===== config.mk =====
export PLATFORM = ihp-sg13g2
export DESIGN_NAME = mem_arbiter
export DESIGN_NICKNAME = d
export VERILOG_FILES = /design/src/rtl/mem_arb_pkg.sv /design/src/rtl/mem_arb_starve_ctr.sv /design/src/rtl/mem_arbiter.sv
export SDC_FILE = /design/constraint.sdc
export NUM_CORES = 1
export LEC_CHECK = 0
export BUFFER_PORTS_ARGS = -buffer_cell sg13g2_buf_2
export CORE_AREA = 24 24 87 90
export DETAILED_ROUTE_END_ITERATION = 10
export DIE_AREA = 0 0 111 114
export PLACE_DENSITY = 0.76
export SLEW_MARGIN = 20
export SYNTH_ARGS = -nofsm -noshare
export SYNTH_HDL_FRONTEND = slang
export SYNTH_SLANG_ARGS = --single-unit

===== constraint.sdc =====
create_clock -name clock -period 0.95 [get_ports clock]
set_input_delay 0.1425 -clock clock [delete_from_list [all_inputs] [get_ports clock]]
set_output_delay 0.1425 -clock clock [all_outputs]
set_load 0.02 [all_outputs]

===== src/rtl/mem_arb_pkg.sv =====
// Shared types and defaults for the memory port arbiter between the CPU
// control unit and the debug/loader port.
package mem_arb_pkg;

    localparam int ADDR_W_DEF   = 8;
    localparam int DATA_W_DEF   = 8;
    localparam int MAX_WAIT_DEF = 4;
    localparam int WAIT_W       = 3;

    typedef enum logic {
        ST_IDLE     = 1'b0,
        ST_DBG_RESP = 1'b1
    } arb_state_t;

endpackage


===== src/rtl/mem_arb_starve_ctr.sv =====
// Saturating count of IDLE cycles in which a pending debug request was denied;
// cleared whenever the debug port is granted.
module mem_arb_starve_ctr
    import mem_arb_pkg::*;
#(
    parameter int MAX_WAIT = MAX_WAIT_DEF
) (
    input  logic              clock,
    input  logic              reset,
    input  logic              inc,
    input  logic              clr,
    output logic [WAIT_W-1:0] wait_cnt
);

    localparam logic [WAIT_W-1:0] SAT = WAIT_W'(MAX_WAIT);

    always_ff @(posedge clock or negedge reset) begin
        if (!reset) begin
            wait_cnt <= '0;
        end else if (clr) begin
            wait_cnt <= '0;
        end else if (inc && (wait_cnt < SAT)) begin
            wait_cnt <= wait_cnt + WAIT_W'(1);
        end
    end

endmodule


===== src/rtl/mem_arbiter.sv =====
// Arbitrates one single-port synchronous memory between the CPU control unit
// and a debug/loader port, forcing debug through after MAX_WAIT denied cycles.
module mem_arbiter
    import mem_arb_pkg::*;
#(
    parameter int ADDR_W   = ADDR_W_DEF,
    parameter int DATA_W   = DATA_W_DEF,
    parameter int MAX_WAIT = MAX_WAIT_DEF
) (
    input  logic              clock,
    input  logic              reset,
    input  logic              cpu_rd,
    input  logic              cpu_wr,
    input  logic [ADDR_W-1:0] cpu_addr,
    input  logic [DATA_W-1:0] cpu_wdata,
    output logic              cpu_stall,
    input  logic              dbg_halt,
    input  logic              dbg_req,
    input  logic              dbg_we,
    input  logic [ADDR_W-1:0] dbg_addr,
    input  logic [DATA_W-1:0] dbg_wdata,
    output logic              dbg_ack,
    output logic [DATA_W-1:0] dbg_rdata,
    output logic [ADDR_W-1:0] mem_addr,
    output logic [DATA_W-1:0] mem_wdata,
    output logic              mem_we,
    input  logic [DATA_W-1:0] mem_rdata,
    output arb_state_t        arb_state,
    output logic [WAIT_W-1:0] wait_cnt
);

    localparam logic [WAIT_W-1:0] MAX_WAIT_C = WAIT_W'(MAX_WAIT);

    // Debug handshake: dbg_req is a level held by the requester until it sees
    // dbg_ack; the grant cycle N presents the access to memory, dbg_ack pulses
    // for exactly cycle N+1 (with read data), and a request still high in the
    // following IDLE cycle is a fresh request.
    arb_state_t state, state_nxt;
    logic       cpu_req;
    logic       dbg_grant;
    logic       cpu_own;
    logic       wait_inc;

    assign cpu_req   = cpu_rd | cpu_wr;
    assign arb_state = state;

    mem_arb_starve_ctr #(
        .MAX_WAIT (MAX_WAIT)
    ) u_starve_ctr (
        .clock    (clock),
        .reset    (reset),
        .inc      (wait_inc),
        .clr      (dbg_grant),
        .wait_cnt (wait_cnt)
    );

    always_ff @(posedge clock or negedge reset) begin
        if (!reset) begin
            state <= ST_IDLE;
        end else begin
            state <= state_nxt;
        end
    end

    // All outputs are gated by reset so they read 0 while it is asserted,
    // without waiting for a clock edge.
    always_comb begin
        state_nxt = state;
        dbg_grant = 1'b0;
        wait_inc  = 1'b0;
        cpu_own   = 1'b0;
        cpu_stall = 1'b0;
        dbg_ack   = 1'b0;
        dbg_rdata = '0;
        mem_addr  = '0;
        mem_wdata = '0;
        mem_we    = 1'b0;
        if (reset) begin
            case (state)
                ST_IDLE: begin
                    dbg_grant = dbg_req &&
                                (!cpu_req || dbg_halt || (wait_cnt == MAX_WAIT_C));
                    wait_inc  = dbg_req && !dbg_grant;
                    if (dbg_grant) begin
                        state_nxt = ST_DBG_RESP;
                    end
                end
                ST_DBG_RESP: begin
                    dbg_ack   = 1'b1;
                    dbg_rdata = mem_rdata;
                    state_nxt = ST_IDLE;
                end
            endcase

            cpu_own = cpu_req && !dbg_halt && !dbg_grant;

            if (dbg_grant) begin
                mem_addr  = dbg_addr;
                mem_wdata = dbg_wdata;
                mem_we    = dbg_we;
            end else if (cpu_own) begin
                // A simultaneous read+write performs the write only.
                mem_addr  = cpu_addr;
                mem_wdata = cpu_wdata;
                mem_we    = cpu_wr;
            end

            cpu_stall = cpu_req && !cpu_own;
        end
    end

endmodule


==> results_tabular.tex, run 1 <==
\begin{tabular}{lr}
\hline
Metric & Value \\
\hline
\multicolumn{2}{l}{\textbf{Worst setup path}} \\
RR Startpoint & arb\_state \\
Register-to-Register Path Depth & 5 \\
Launching element of the worst setup path & u\_starve\_ctr.wait\_cnt[1] \\
Launching element type of the critical path & register \\
Critical path class & register to primary output \\
Crit end category & primary output \\
Highest net fanout along the worst path & 8 \\
Required arrival time at the worst endpoint & 0.81 ns \\
Arr. time, crit path & 1.00 ns \\
\multicolumn{2}{l}{\textbf{STA}} \\
Post-route fraction of the period consumed by the critical path & 1.21 \\
Setup repair after global routing missed its margin & true \\
Max-fanout violation count & 0 \\
Final Hold Vio Count & 0 \\
Final period demand of the worst path & 1.15 ns \\
Setup Viol. Count Final & 18 \\
Transition time of the tightest slew-check pin & 0.204 ns \\
Worst-case hold slack & about 0.21 ns \\
Worst setup skew after layout & 0.000449 ns \\
Fmax & 0.873 GHz \\
Headroom to the max-slew limit & 0.919 \\
Setup ws final & -0.196 ns \\
Max-slew violations & 0 \\
\multicolumn{2}{l}{\textbf{GRT}} \\
Total congestion overflow after global routing & 0 \\
Maximum number of pins on one net before global-route repair & 9 \\
Global-route total usage across every layer & 0.0600 \\
Number of antenna violations at the first check in global routing & 0 \\
Via count of the first global-routing pass & 1058 \\
Global-route wire length before repair & 8060 µm \\
\multicolumn{2}{l}{\textbf{Synthesis}} \\
Cell area after synthesis & 1240 µm² \\
Syn. warnings & 1 \\
Seq cells post-synth & 4 \\
Count of unique library cells instantiated by Yosys & 22 \\
Number of standard cells after synthesis & 100 \\
Library cell with the largest summed area after synthesis & sg13g2\_nand3b\_1 \\
Post-synth net total & 147 \\
Top cells by area, synth & sg13g2\_nand3b\_1, sg13g2\_dfrbpq\_1, sg13g2\_a21oi\_1, sg13g2\_nand3\_1, sg13g2\_buf\_8 \\
Avg Cell Area, Syn & 12.4 µm² \\
Register area share after synthesis & 0.158 \\
Area share of the leading cell type in the synthesized netlist & 0.174 \\
\multicolumn{2}{l}{\textbf{Final layout}} \\
End-of-flow core utilization & 0.620 \\
Ant. Diodes & 0 \\
Relative area change from synthesis to final layout & 90.5\% \\
Ratio of cells with drive above 1 in the final layout & 0.563 \\
Final Instance Count excl. Fillers & 199 \\
Number of nets in the layout & approximately 250 \\
\multicolumn{2}{l}{\textbf{Clock network}} \\
\# H-tree levels & 1 \\
Hold buffer count at cts & 0 \\
CTS tree & done \\
Bufs on Longest Clock Path & 2 \\
TritonCTS Buffers & 3 \\
Root Buffer Master & sg13g2\_buf\_2 \\
Clock-pin slew on the worst setup and hold paths & 0.03 ns \\
Clock insertion delay at the later pin of the skew report & 0.13 ns \\
Clock Sink Count & 4 \\
\multicolumn{2}{l}{\textbf{Outcome}} \\
Status & finished with violations \\
Violations in the final reports & negative setup slack \\
\multicolumn{2}{l}{\textbf{Floorplanning}} \\
Ports placed on the boundary & 78 \\
Core area & 3800 µm² \\
Effective utilization at floorplan & 0.325 \\
Placement row count & 16 \\
Die Outline Area & roughly 13000 µm² \\
TAP cells & 0 \\
Die Ht & 114 µm \\
DIE WIDTH & between 100 and 150 µm \\
\multicolumn{2}{l}{\textbf{Drt}} \\
Detailed-route wire length & 5780 µm \\
Number of antenna-violating nets in the routed design & 0 \\
Via Count & 1097 \\
Vias per cell & 5.51 \\
Drt pass-1 iters & 4 \\
Starting DRT DRC Count & 58 \\
Remaining DRCs & 0 \\
Average wire length per cell after detail routing & 29.0 µm \\
\multicolumn{2}{l}{\textbf{Placement}} \\
GPL Wtd Cong & 0.626 \\
Number of buffers inserted by port buffering & 77 \\
Detailed placer's ending HPWL & about 4900 µm \\
Dpl cells & between 150 and 200 \\
\multicolumn{2}{l}{\textbf{Hold path}} \\
Type of the worst min-delay path & input pin to asynchronous set/reset pin \\
\multicolumn{2}{l}{\textbf{Power and ir drop}} \\
Total Power Consumption & 0.956 mW \\
Power per unit of standard cell area & 406 nW/µm² \\
Largest vdd supply drop & 0.00268 V \\
Pleak & between 100 and 150 nW \\
\multicolumn{2}{l}{\textbf{Flow run}} \\
Reported max-cap violation count & 0 \\
\hline
\end{tabular}
state kept, by name (all words and copies together), names as in the netlist:
| signal | count |
|---|---|
| arb_state | 1 |
| u_starve_ctr.wait_cnt | 3 |
worst max-delay path, cell delays in order (launching register included):
cell and delay [ns]:
sg13g2_dfrbpq_2 0.19, sg13g2_nor2_2 0.04, sg13g2_a221oi_1 0.19, sg13g2_buf_2 0.18, sg13g2_nand3b_1 0.10, sg13g2_a21oi_2 0.07, sg13g2_buf_8 0.09
path summary, 6_finish.rpt:
check | endpoint | slack, ns
max | mem_wdata[6] | -0.20
min | arb_state | 0.21
max reg2reg | u_starve_ctr.wait_cnt[1] | 0.07
min reg2reg | arb_state | 0.44
max in group asynchronous | u_starve_ctr.wait_cnt[2] | 0.57
min in group clock | arb_state | 0.26
metal layers:
layer   track usage  share of wire  routed length [µm]
Metal2        0.167           0.57                3310
Metal3       0.0844           0.41                2370
Metal4            0          0.017                 100
Metal5            0              0                   0
per-stage QoR:
step | worst slack [ns] | instance area, µm² | TNS, ns
6_report | -0.196 | 2360 | -3.08
2_1_floorplan | -0.0257 | 1290 | -0.0322
4_1_cts | -0.193 | 2200 | -3.10
3_5_place_dp | -0.0956 | 2020 | -1.30
5_1_grt | -0.286 | 2360 | -4.82
3_3_place_gp | -0.0297 | 2020 | -0.418
power breakdown:
part,switching (mW),internal (mW)
combinational,0.271,0.292
sequential,0.0135,0.280
clock,0.0392,0.0614
total,0.323,0.633
area by class of cell:
cell class / count / area [µm²]
fillers: 213 / 1450
repair buffers: 105 / 1190
inverters: 4 / 25.4
flip-flops and latches: 4 / 203
clock buffers: 3 / 27.2
multi-input cells: 83 / 907
repair_timing:
item | 4_1_cts | 5_1_grt
setup buffers | 2 | 1
endpoints found under the setup margin | 21 | 27
resized for setup | 11 | 14
pin swaps | 1 | 8
synthesized netlist by cell type:
library cell,n
sg13g2_nor2_2,2
sg13g2_a21oi_1,18
sg13g2_nand4_1,1
sg13g2_buf_8,5
sg13g2_buf_1,2
sg13g2_and2_1,9
sg13g2_nand2b_1,2
sg13g2_nand2_2,1
sg13g2_or2_1,1
sg13g2_nor2_1,1
sg13g2_nor4_1,2
sg13g2_nand2_1,1
sg13g2_a21o_1,5
sg13g2_nand3_1,18
sg13g2_inv_1,2
sg13g2_o21ai_1,2
sg13g2_a221oi_1,2
sg13g2_dfrbpq_1,4
sg13g2_inv_2,2
sg13g2_nand3b_1,17
sg13g2_buf_4,2
sg13g2_nor2b_2,1
cells by family after synthesis:
| kind of cell | Yosys count | synth area share |
|---|---|---|
| buffers and inverters | 13 | 0.151 |
| AOI/OAI and AO/OA | 27 | 0.221 |
| and+or+nand+nor | 56 | 0.469 |
| DFF | 4 | 0.158 |
cells in the final DEF, fill, tap and decap left out, types with 2 or more instances in the layout:
cell type | synthesis | final
sg13g2_a21o_1 | 5 | 5
sg13g2_a21oi_1 | 18 | 9
sg13g2_a21oi_2 | 0 | 9
sg13g2_a221oi_1 | 2 | 2
sg13g2_and2_1 | 9 | 7
sg13g2_and2_2 | 0 | 2
sg13g2_buf_1 | 2 | 17
sg13g2_buf_2 | 0 | 71
sg13g2_buf_4 | 2 | 2
sg13g2_buf_8 | 5 | 18
sg13g2_dfrbpq_2 | 0 | 4
sg13g2_inv_1 | 2 | 2
sg13g2_inv_2 | 2 | 2
sg13g2_nand2b_1 | 2 | 2
sg13g2_nand3_1 | 18 | 18
sg13g2_nand3b_1 | 17 | 17
sg13g2_nor2_2 | 2 | 2
sg13g2_nor4_1 | 2 | 2
sg13g2_o21ai_1 | 2 | 2
(Power assumes the default switching activity.)
==> inputs of run 2 (changes only) <==
--- a/config.mk
+++ b/config.mk
@@ -5,11 +5,11 @@
 export SDC_FILE = /design/constraint.sdc
 export NUM_CORES = 1
 export LEC_CHECK = 0
-export BUFFER_PORTS_ARGS = -buffer_cell sg13g2_buf_2
 export CORE_AREA = 24 24 87 90
 export DETAILED_ROUTE_END_ITERATION = 10
 export DIE_AREA = 0 0 111 114
-export PLACE_DENSITY = 0.76
+export DONT_BUFFER_PORTS = 1
+export PLACE_DENSITY = 0.53
 export SLEW_MARGIN = 20
 export SYNTH_ARGS = -nofsm -noshare
 export SYNTH_HDL_FRONTEND = slang
==> run 2 against run 1 <==
  * The flow still finishes with violations (negative setup slack)
  * Setup slack better by 0.027 ns
  * Sequential power about the same
  * Register-to-register slack barely moved
  * Core utilization is 22 points lower
  * Flip-flop and latch count is the same
  * Cell count fell by 36%
  * First-iteration DRC count decreased by 50%
  * Die area did not move
  * Power shrank 18%
  * Combinational power fell by 31%
  * Sequential share of layout area grew 4.8 points
  * Non-clock buffer count down 71
  * Critical path type unchanged
  * Largest power group unchanged
  * Highest routed layer unchanged
==> results_tabular.tex, run 2 (synthesis gave the netlist of run 1 again) <==
\begin{tabular}{lr}
\hline
Metric & Value \\
\hline
\multicolumn{2}{l}{\textbf{GRT}} \\
Total congestion overflow after global routing & 0 \\
Via count of the first global-routing pass & 845 \\
Global-route total usage across every layer & 0.0509 \\
Maximum number of pins on one net before global-route repair & 9 \\
Number of antenna violations at the first check in global routing & 0 \\
Global-route wire length before repair & 6780 µm \\
\multicolumn{2}{l}{\textbf{Final layout}} \\
Number of nets in the layout & 177 \\
Relative area change from synthesis to final layout & 22.0\% \\
Cell area after layout & 1510 µm² \\
End-of-flow core utilization & 0.397 \\
Register ranked first by flip-flop count & u\_starve\_ctr.wait\_cnt \\
Ratio of cells with drive above 1 in the final layout & 0.422 \\
Most common library cell in the layout ignoring fill and taps & sg13g2\_buf\_2 \\
Ant. Diodes & 0 \\
Final Instance Count excl. Fillers & 128 \\
Commonest cells after routing, fill and taps aside & sg13g2\_buf\_2, sg13g2\_nand3\_1, sg13g2\_nand3b\_1 \\
Max FFs per register & 3 \\
\multicolumn{2}{l}{\textbf{STA}} \\
Max-slew violations & 0 \\
Final period demand of the worst path & 1.12 ns \\
Max-fanout violation count & 0 \\
Worst setup skew after layout & 0.00354 ns \\
Transition time of the tightest slew-check pin & 0.207 ns \\
Headroom to the max-slew limit & 0.918 \\
Setup repair after global routing missed its margin & true \\
Post-route fraction of the period consumed by the critical path & 1.18 \\
Final-layout setup total negative slack & -2.14 ns \\
Setup Viol. Count Final & 18 \\
Setup ws final & -0.169 ns \\
Fmax & 0.894 GHz \\
Final Hold Vio Count & 0 \\
\multicolumn{2}{l}{\textbf{Floorplanning}} \\
Effective utilization at floorplan & 0.325 \\
Die Outline Area & 12700 µm² \\
DIE WIDTH & 111 µm \\
Die Ht & 114 µm \\
Placement row count & 16 \\
TAP cells & 0 \\
Core area & 3800 µm² \\
Ports placed on the boundary & 78 \\
\multicolumn{2}{l}{\textbf{Clock network}} \\
Clock Sink Count & 4 \\
CTS tree & done \\
TritonCTS Buffers & 3 \\
Root Buffer Master & sg13g2\_buf\_2 \\
Clock-pin slew on the worst setup and hold paths & 0.03 ns \\
Bufs on Longest Clock Path & 2 \\
\# H-tree levels & 1 \\
Hold buffer count at cts & 0 \\
Clock insertion delay at the later pin of the skew report & 0.14 ns \\
\multicolumn{2}{l}{\textbf{Outcome}} \\
Status & finished with violations \\
Violations in the final reports & negative setup slack \\
\multicolumn{2}{l}{\textbf{Placement}} \\
Dpl cells & between 100 and 150 \\
DP Worst Slack & -0.0271 ns \\
Number of buffers inserted by port buffering & 0 \\
Detailed placer's ending HPWL & about 4200 µm \\
Placed standard-cell area & 1380 µm² \\
GPL Wtd Cong & between 0.6 and 0.7 \\
\multicolumn{2}{l}{\textbf{Drt}} \\
Detail Route Metal3 WL & 2400 µm \\
Length of routed Metal4 wiring & 7 µm \\
Via Count & just over 800 \\
Number of antenna-violating nets in the routed design & 0 \\
Length of routed wiring on Metal2 & 2320 µm \\
Vias per cell & 6.44 \\
Average wire length per cell after detail routing & around 37 µm \\
Drt pass-1 iters & 4 \\
Starting DRT DRC Count & 29 \\
Remaining DRCs & 0 \\
Detailed-route wire length & 4730 µm \\
\multicolumn{2}{l}{\textbf{Worst setup path}} \\
Arr. time, crit path & 0.98 ns \\
Highest net fanout along the worst path & 7 \\
Crit-path cells & nor2\_2, a221oi\_1, buf\_2, buf\_1, nand3b\_1, a21oi\_2 \\
Crit end category & primary output \\
Delay contributed by the slowest stage of the critical path & 0.18 ns \\
Required arrival time at the worst endpoint & 0.81 ns \\
Launching element type of the critical path & register \\
Critical path class & register to primary output \\
Cell with the largest stage delay on the worst path & sg13g2\_dfrbpq\_2 \\
\multicolumn{2}{l}{\textbf{Flow run}} \\
Reported max-cap violation count & 0 \\
\multicolumn{2}{l}{\textbf{Power and ir drop}} \\
Largest vdd supply drop & 0.00396 V \\
Power per unit of standard cell area & about 520 nW/µm² \\
Pleak & 149 nW \\
\multicolumn{2}{l}{\textbf{Hold path}} \\
Type of the worst min-delay path & input pin to asynchronous set/reset pin \\
\hline
\end{tabular}
-- run 2: cell types whose count changed in the layout (fill, tap and decap cells not counted) --
cell and change:
sg13g2_a21oi_1 -1, sg13g2_a21oi_2 +1, sg13g2_and2_1 -7, sg13g2_and2_2 +7
sg13g2_buf_1 -5, sg13g2_buf_2 -52, sg13g2_buf_4 +3, sg13g2_buf_8 -17
-- run 2: layout make-up --
cell class | count | area (µm²)
fill | 260 | 2290
multi-input combinational | 83 | 925
timing repair buffer | 34 | 328
sequential | 4 | 203
clock buffer | 3 | 27.2
inverter | 4 | 25.4
-- run 2: where the power goes --
part	switching [mW]	internal, mW
clock	0.0418	0.0615
sequential	0.0127	0.280
combinational	0.226	0.161
-- run 2: worst paths after layout --
path / start / endpoint / slack (ns) / cells past startpoint
min reg2reg: arb_state / arb_state / 0.39 / 3
max in group asynchronous: reset / u_starve_ctr.wait_cnt[0] / 0.83 / 0
min in group clock: reset / arb_state / 0.14 / 2
min: reset / u_starve_ctr.wait_cnt[2] / 0.1 / 0
max reg2reg: arb_state / u_starve_ctr.wait_cnt[2] / 0.07 / 6
max: u_starve_ctr.wait_cnt[1] / mem_wdata[5] / -0.17 / 6
-- run 2: per-stage QoR --
| stage | hold WS (ns) | total power [mW] |
|---|---|---|
| floorplan | 0.240 | 0.584 |
| global placement | 0.244 | 0.645 |
| detailed placement | 0.244 | 0.653 |
| CTS | 0.0991 | 0.774 |
| global route | 0.0902 | 0.833 |
| finish | 0.0993 | 0.783 |
-- run 2: worst max-delay path: cells and delay by family (launching register included) --
family	cells	cell delay, ns
flip-flops	1	0.18
AND/OR/NAND/NOR	2	0.20
buffers and inverters	2	0.22
AO/OA/AOI/OAI	2	0.25
-- run 2: repair_timing --
item                                   in CTS  in global routing
setup endpoints to repair                  26                 27
pin swaps                                   3                  4
cloned                                      0                  0
endpoints found under the hold margin       0                  0
setup buffers                               4                  1
resized for setup                           6                 13
-- run 2: layer usage --
metal,global-route usage,vias to the layer above,share of wire
Metal5,0,-,0
Metal1,-,423,-
Metal2,0.121,395,0.49
Metal3,0.0867,6,0.51
Metal4,0,0,0.0015
==> inputs of run 3 (changes only) <==
==> constraint.sdc (replaced) <==
create_clock -name clock -period 1.22 [get_ports clock]
set_input_delay 0.183 -clock clock [delete_from_list [all_inputs] [get_ports clock]]
set_output_delay 0.183 -clock clock [all_outputs]
set_load 0.02 [all_outputs]
==> run 3 against run 2 <==
  * The run now ends clean
  * Register-to-register slack improved by 0.22 ns
  * Combinational power decreased by 30%
  * Clock power decreased by 24%
  * Die area unchanged
  * Worst hold slack improved by 0.044 ns
  * Core utilization decreased by 3.9 points
==> results_tabular.tex, run 3 (synthesis gave the netlist of run 1 again) <==
\begin{tabular}{lr}
\hline
Metric & Value \\
\hline
\multicolumn{2}{l}{\textbf{Drt}} \\
Via Count & 820 \\
Length of routed Metal4 wiring & 42 µm \\
Detail Route Metal3 WL & 2380 µm \\
Vias per cell & 6.67 \\
Number of antenna-violating nets in the routed design & 0 \\
Average wire length per cell after detail routing & 38.3 µm \\
Drt pass-1 iters & 4 \\
Detailed-route wire length & about 4700 µm \\
DR top layer & Metal5 \\
Length of routed wiring on Metal2 & around 2300 µm \\
Remaining DRCs & 0 \\
Starting DRT DRC Count & 35 \\
\multicolumn{2}{l}{\textbf{Final layout}} \\
Number of nets in the layout & 172 \\
Area of the multi-input gates & 876 µm² \\
Sequential cell area in the final layout & about 200 µm² \\
Layout filler cell count & 268 \\
End-of-flow core utilization & 0.358 \\
Commonest cells after routing, fill and taps aside & sg13g2\_nand3\_1, sg13g2\_nand3b\_1, sg13g2\_buf\_2 \\
Ant. Diodes & 0 \\
Relative area change from synthesis to final layout & 10.1\% \\
Most common library cell in the layout ignoring fill and taps & sg13g2\_nand3\_1 \\
Max FFs per register & 3 \\
Register ranked first by flip-flop count & u\_starve\_ctr.wait\_cnt \\
Ratio of cells with drive above 1 in the final layout & 0.228 \\
\multicolumn{2}{l}{\textbf{STA}} \\
Fmax & $\sim$0.85 GHz \\
Setup repair after global routing missed its margin & true \\
Headroom to the max-slew limit & 0.900 \\
Final Hold Vio Count & 0 \\
Max-fanout violation count & 0 \\
Final-layout setup total negative slack & 0 ns \\
Max-slew violations & 0 \\
Worst-case hold slack & 0.143 ns \\
Setup Viol. Count Final & 0 \\
Final period demand of the worst path & 1.18 ns \\
Worst setup skew after layout & between 0.001 and 0.0015 ns \\
Transition time of the tightest slew-check pin & 0.251 ns \\
Post-route fraction of the period consumed by the critical path & 0.964 \\
\multicolumn{2}{l}{\textbf{Power and ir drop}} \\
Internal power & 0.365 mW \\
Largest vdd supply drop & 0.00162 V \\
Pleak & 154 nW \\
Flop pwr share & 0.392 \\
Fraction of power spent switching nets & 0.364 \\
Combinational power share & 0.471 \\
Switching Power & 0.209 mW \\
Share of total power in the clock network & 0.137 \\
Total Power Consumption & 0.574 mW \\
Power per unit of standard cell area & 421 nW/µm² \\
\multicolumn{2}{l}{\textbf{Outcome}} \\
Status & finished clean \\
\multicolumn{2}{l}{\textbf{Worst setup path}} \\
Crit-path cells & nor2\_2, a221oi\_1, buf\_2, nand3b\_1, a21oi\_1, buf\_2 \\
Critical path class & register to primary output \\
Capturing point of the worst reg2reg path & u\_starve\_ctr.wait\_cnt[1] \\
Highest net fanout along the worst path & 7 \\
RR Startpoint & arb\_state \\
Crit end category & primary output \\
Launching element type of the critical path & register \\
Arr. time, crit path & around 0.99 ns \\
Delay contributed by the slowest stage of the critical path & 0.20 ns \\
Setup slack of the most critical reg-to-reg path & between 0.2 and 0.3 ns \\
Cell with the largest stage delay on the worst path & sg13g2\_a221oi\_1 \\
Most common cell on crit path & sg13g2\_buf\_2 \\
Register-to-Register Path Depth & 5 \\
Required arrival time at the worst endpoint & about 1.0 ns \\
\multicolumn{2}{l}{\textbf{Floorplanning}} \\
Die Outline Area & 12700 µm² \\
Placement row count & 16 \\
Core area & 3800 µm² \\
TAP cells & 0 \\
Ports placed on the boundary & 78 \\
Die Ht & 114 µm \\
DIE WIDTH & 111 µm \\
Effective utilization at floorplan & 0.325 \\
\multicolumn{2}{l}{\textbf{Flow run}} \\
Reported max-cap violation count & 0 \\
\multicolumn{2}{l}{\textbf{Clock network}} \\
\# H-tree levels & 1 \\
Clock Sink Count & 4 \\
Root Buffer Master & sg13g2\_buf\_2 \\
Clock-pin slew on the worst setup and hold paths & 0.03 ns \\
CTS tree & done \\
TritonCTS Buffers & 3 \\
Bufs on Longest Clock Path & 2 \\
Clock insertion delay at the later pin of the skew report & 0.13 ns \\
\multicolumn{2}{l}{\textbf{Placement}} \\
Detailed placer's ending HPWL & 4200 µm \\
Number of buffers inserted by port buffering & 0 \\
GPL Wtd Cong & between 0.6 and 0.7 \\
\multicolumn{2}{l}{\textbf{GRT}} \\
Total congestion overflow after global routing & 0 \\
Number of antenna violations at the first check in global routing & 0 \\
Global-route wire length before repair & around 6600 µm \\
Global-route total usage across every layer & 0.0502 \\
Via count of the first global-routing pass & 810 \\
Maximum number of pins on one net before global-route repair & 9 \\
\multicolumn{2}{l}{\textbf{Hold path}} \\
Type of the worst min-delay path & input pin to asynchronous set/reset pin \\
\hline
\end{tabular}
==> run 3: cell types whose count changed in the layout (fill, tap and decap cells not counted), sizes merged <==
cell and delta:
buf -5
==> run 3: timing repair <==
action,in CTS,in global routing
hold buffers,0,0
pin swaps,1,3
gates resized for setup,2,8
endpoints found under the setup margin,16,18
setup buffers,3,0
endpoints found under the hold margin,0,0
==> run 3: worst max-delay path by stage <==
stage | cells after the start | slack [ns] | startpoint | to
2_1_floorplan | 6 | 0.14 | u_starve_ctr.wait_cnt[0] | mem_addr[5]
3_3_place_gp | 5 | 0.1 | dbg_req | cpu_stall
3_5_place_dp | 5 | 0.03 | dbg_req | cpu_stall
4_1_cts | 6 | -0.02 | u_starve_ctr.wait_cnt[0] | mem_addr[4]
5_1_grt | 6 | -0.04 | u_starve_ctr.wait_cnt[0] | mem_addr[0]
6_report | 6 | 0.04 | u_starve_ctr.wait_cnt[0] | mem_addr[4]
==> run 3: power groups by stage <==
stage	clock network, mW	logic, mW	registers (mW)
after global routing	0.0865	0.297	0.227
after floorplan	0	0.191	0.250
after global placement	0	0.255	0.225
final	0.0787	0.270	0.225
after detailed placement	0	0.261	0.226
after CTS	0.0800	0.266	0.225
==> run 3: layout make-up <==
type,count,area share
multi-input cells,83,0.643
repair buffers,29,0.173
inverters,4,0.0186
clock buffers,3,0.0200
flip-flops and latches,4,0.145
==> run 3: worst max-delay path, delay by kind of cell, from the launching register on <==
kind | cells | cell delay (ns)
compound gates | 2 | 0.27
flops | 1 | 0.18
buf+inv | 2 | 0.27
simple gates | 2 | 0.13
==> run 3: metrics by stage <==
step / instances / worst slack (ns) / area (µm²)
after floorplan: 100 / 0.144 / 1240
after global placement: 117 / 0.0955 / 1280
after detailed placement: 117 / 0.0323 / 1280
after CTS: 123 / -0.0185 / 1330
after global routing: 123 / -0.0448 / 1360
final: 123 / 0.0436 / 1360
==> run 3: layer usage <==
metal,track usage,vias up
Metal3,0.0858,21
Metal5,0,-
Metal1,-,413
Metal4,0,2
Metal2,0.119,384
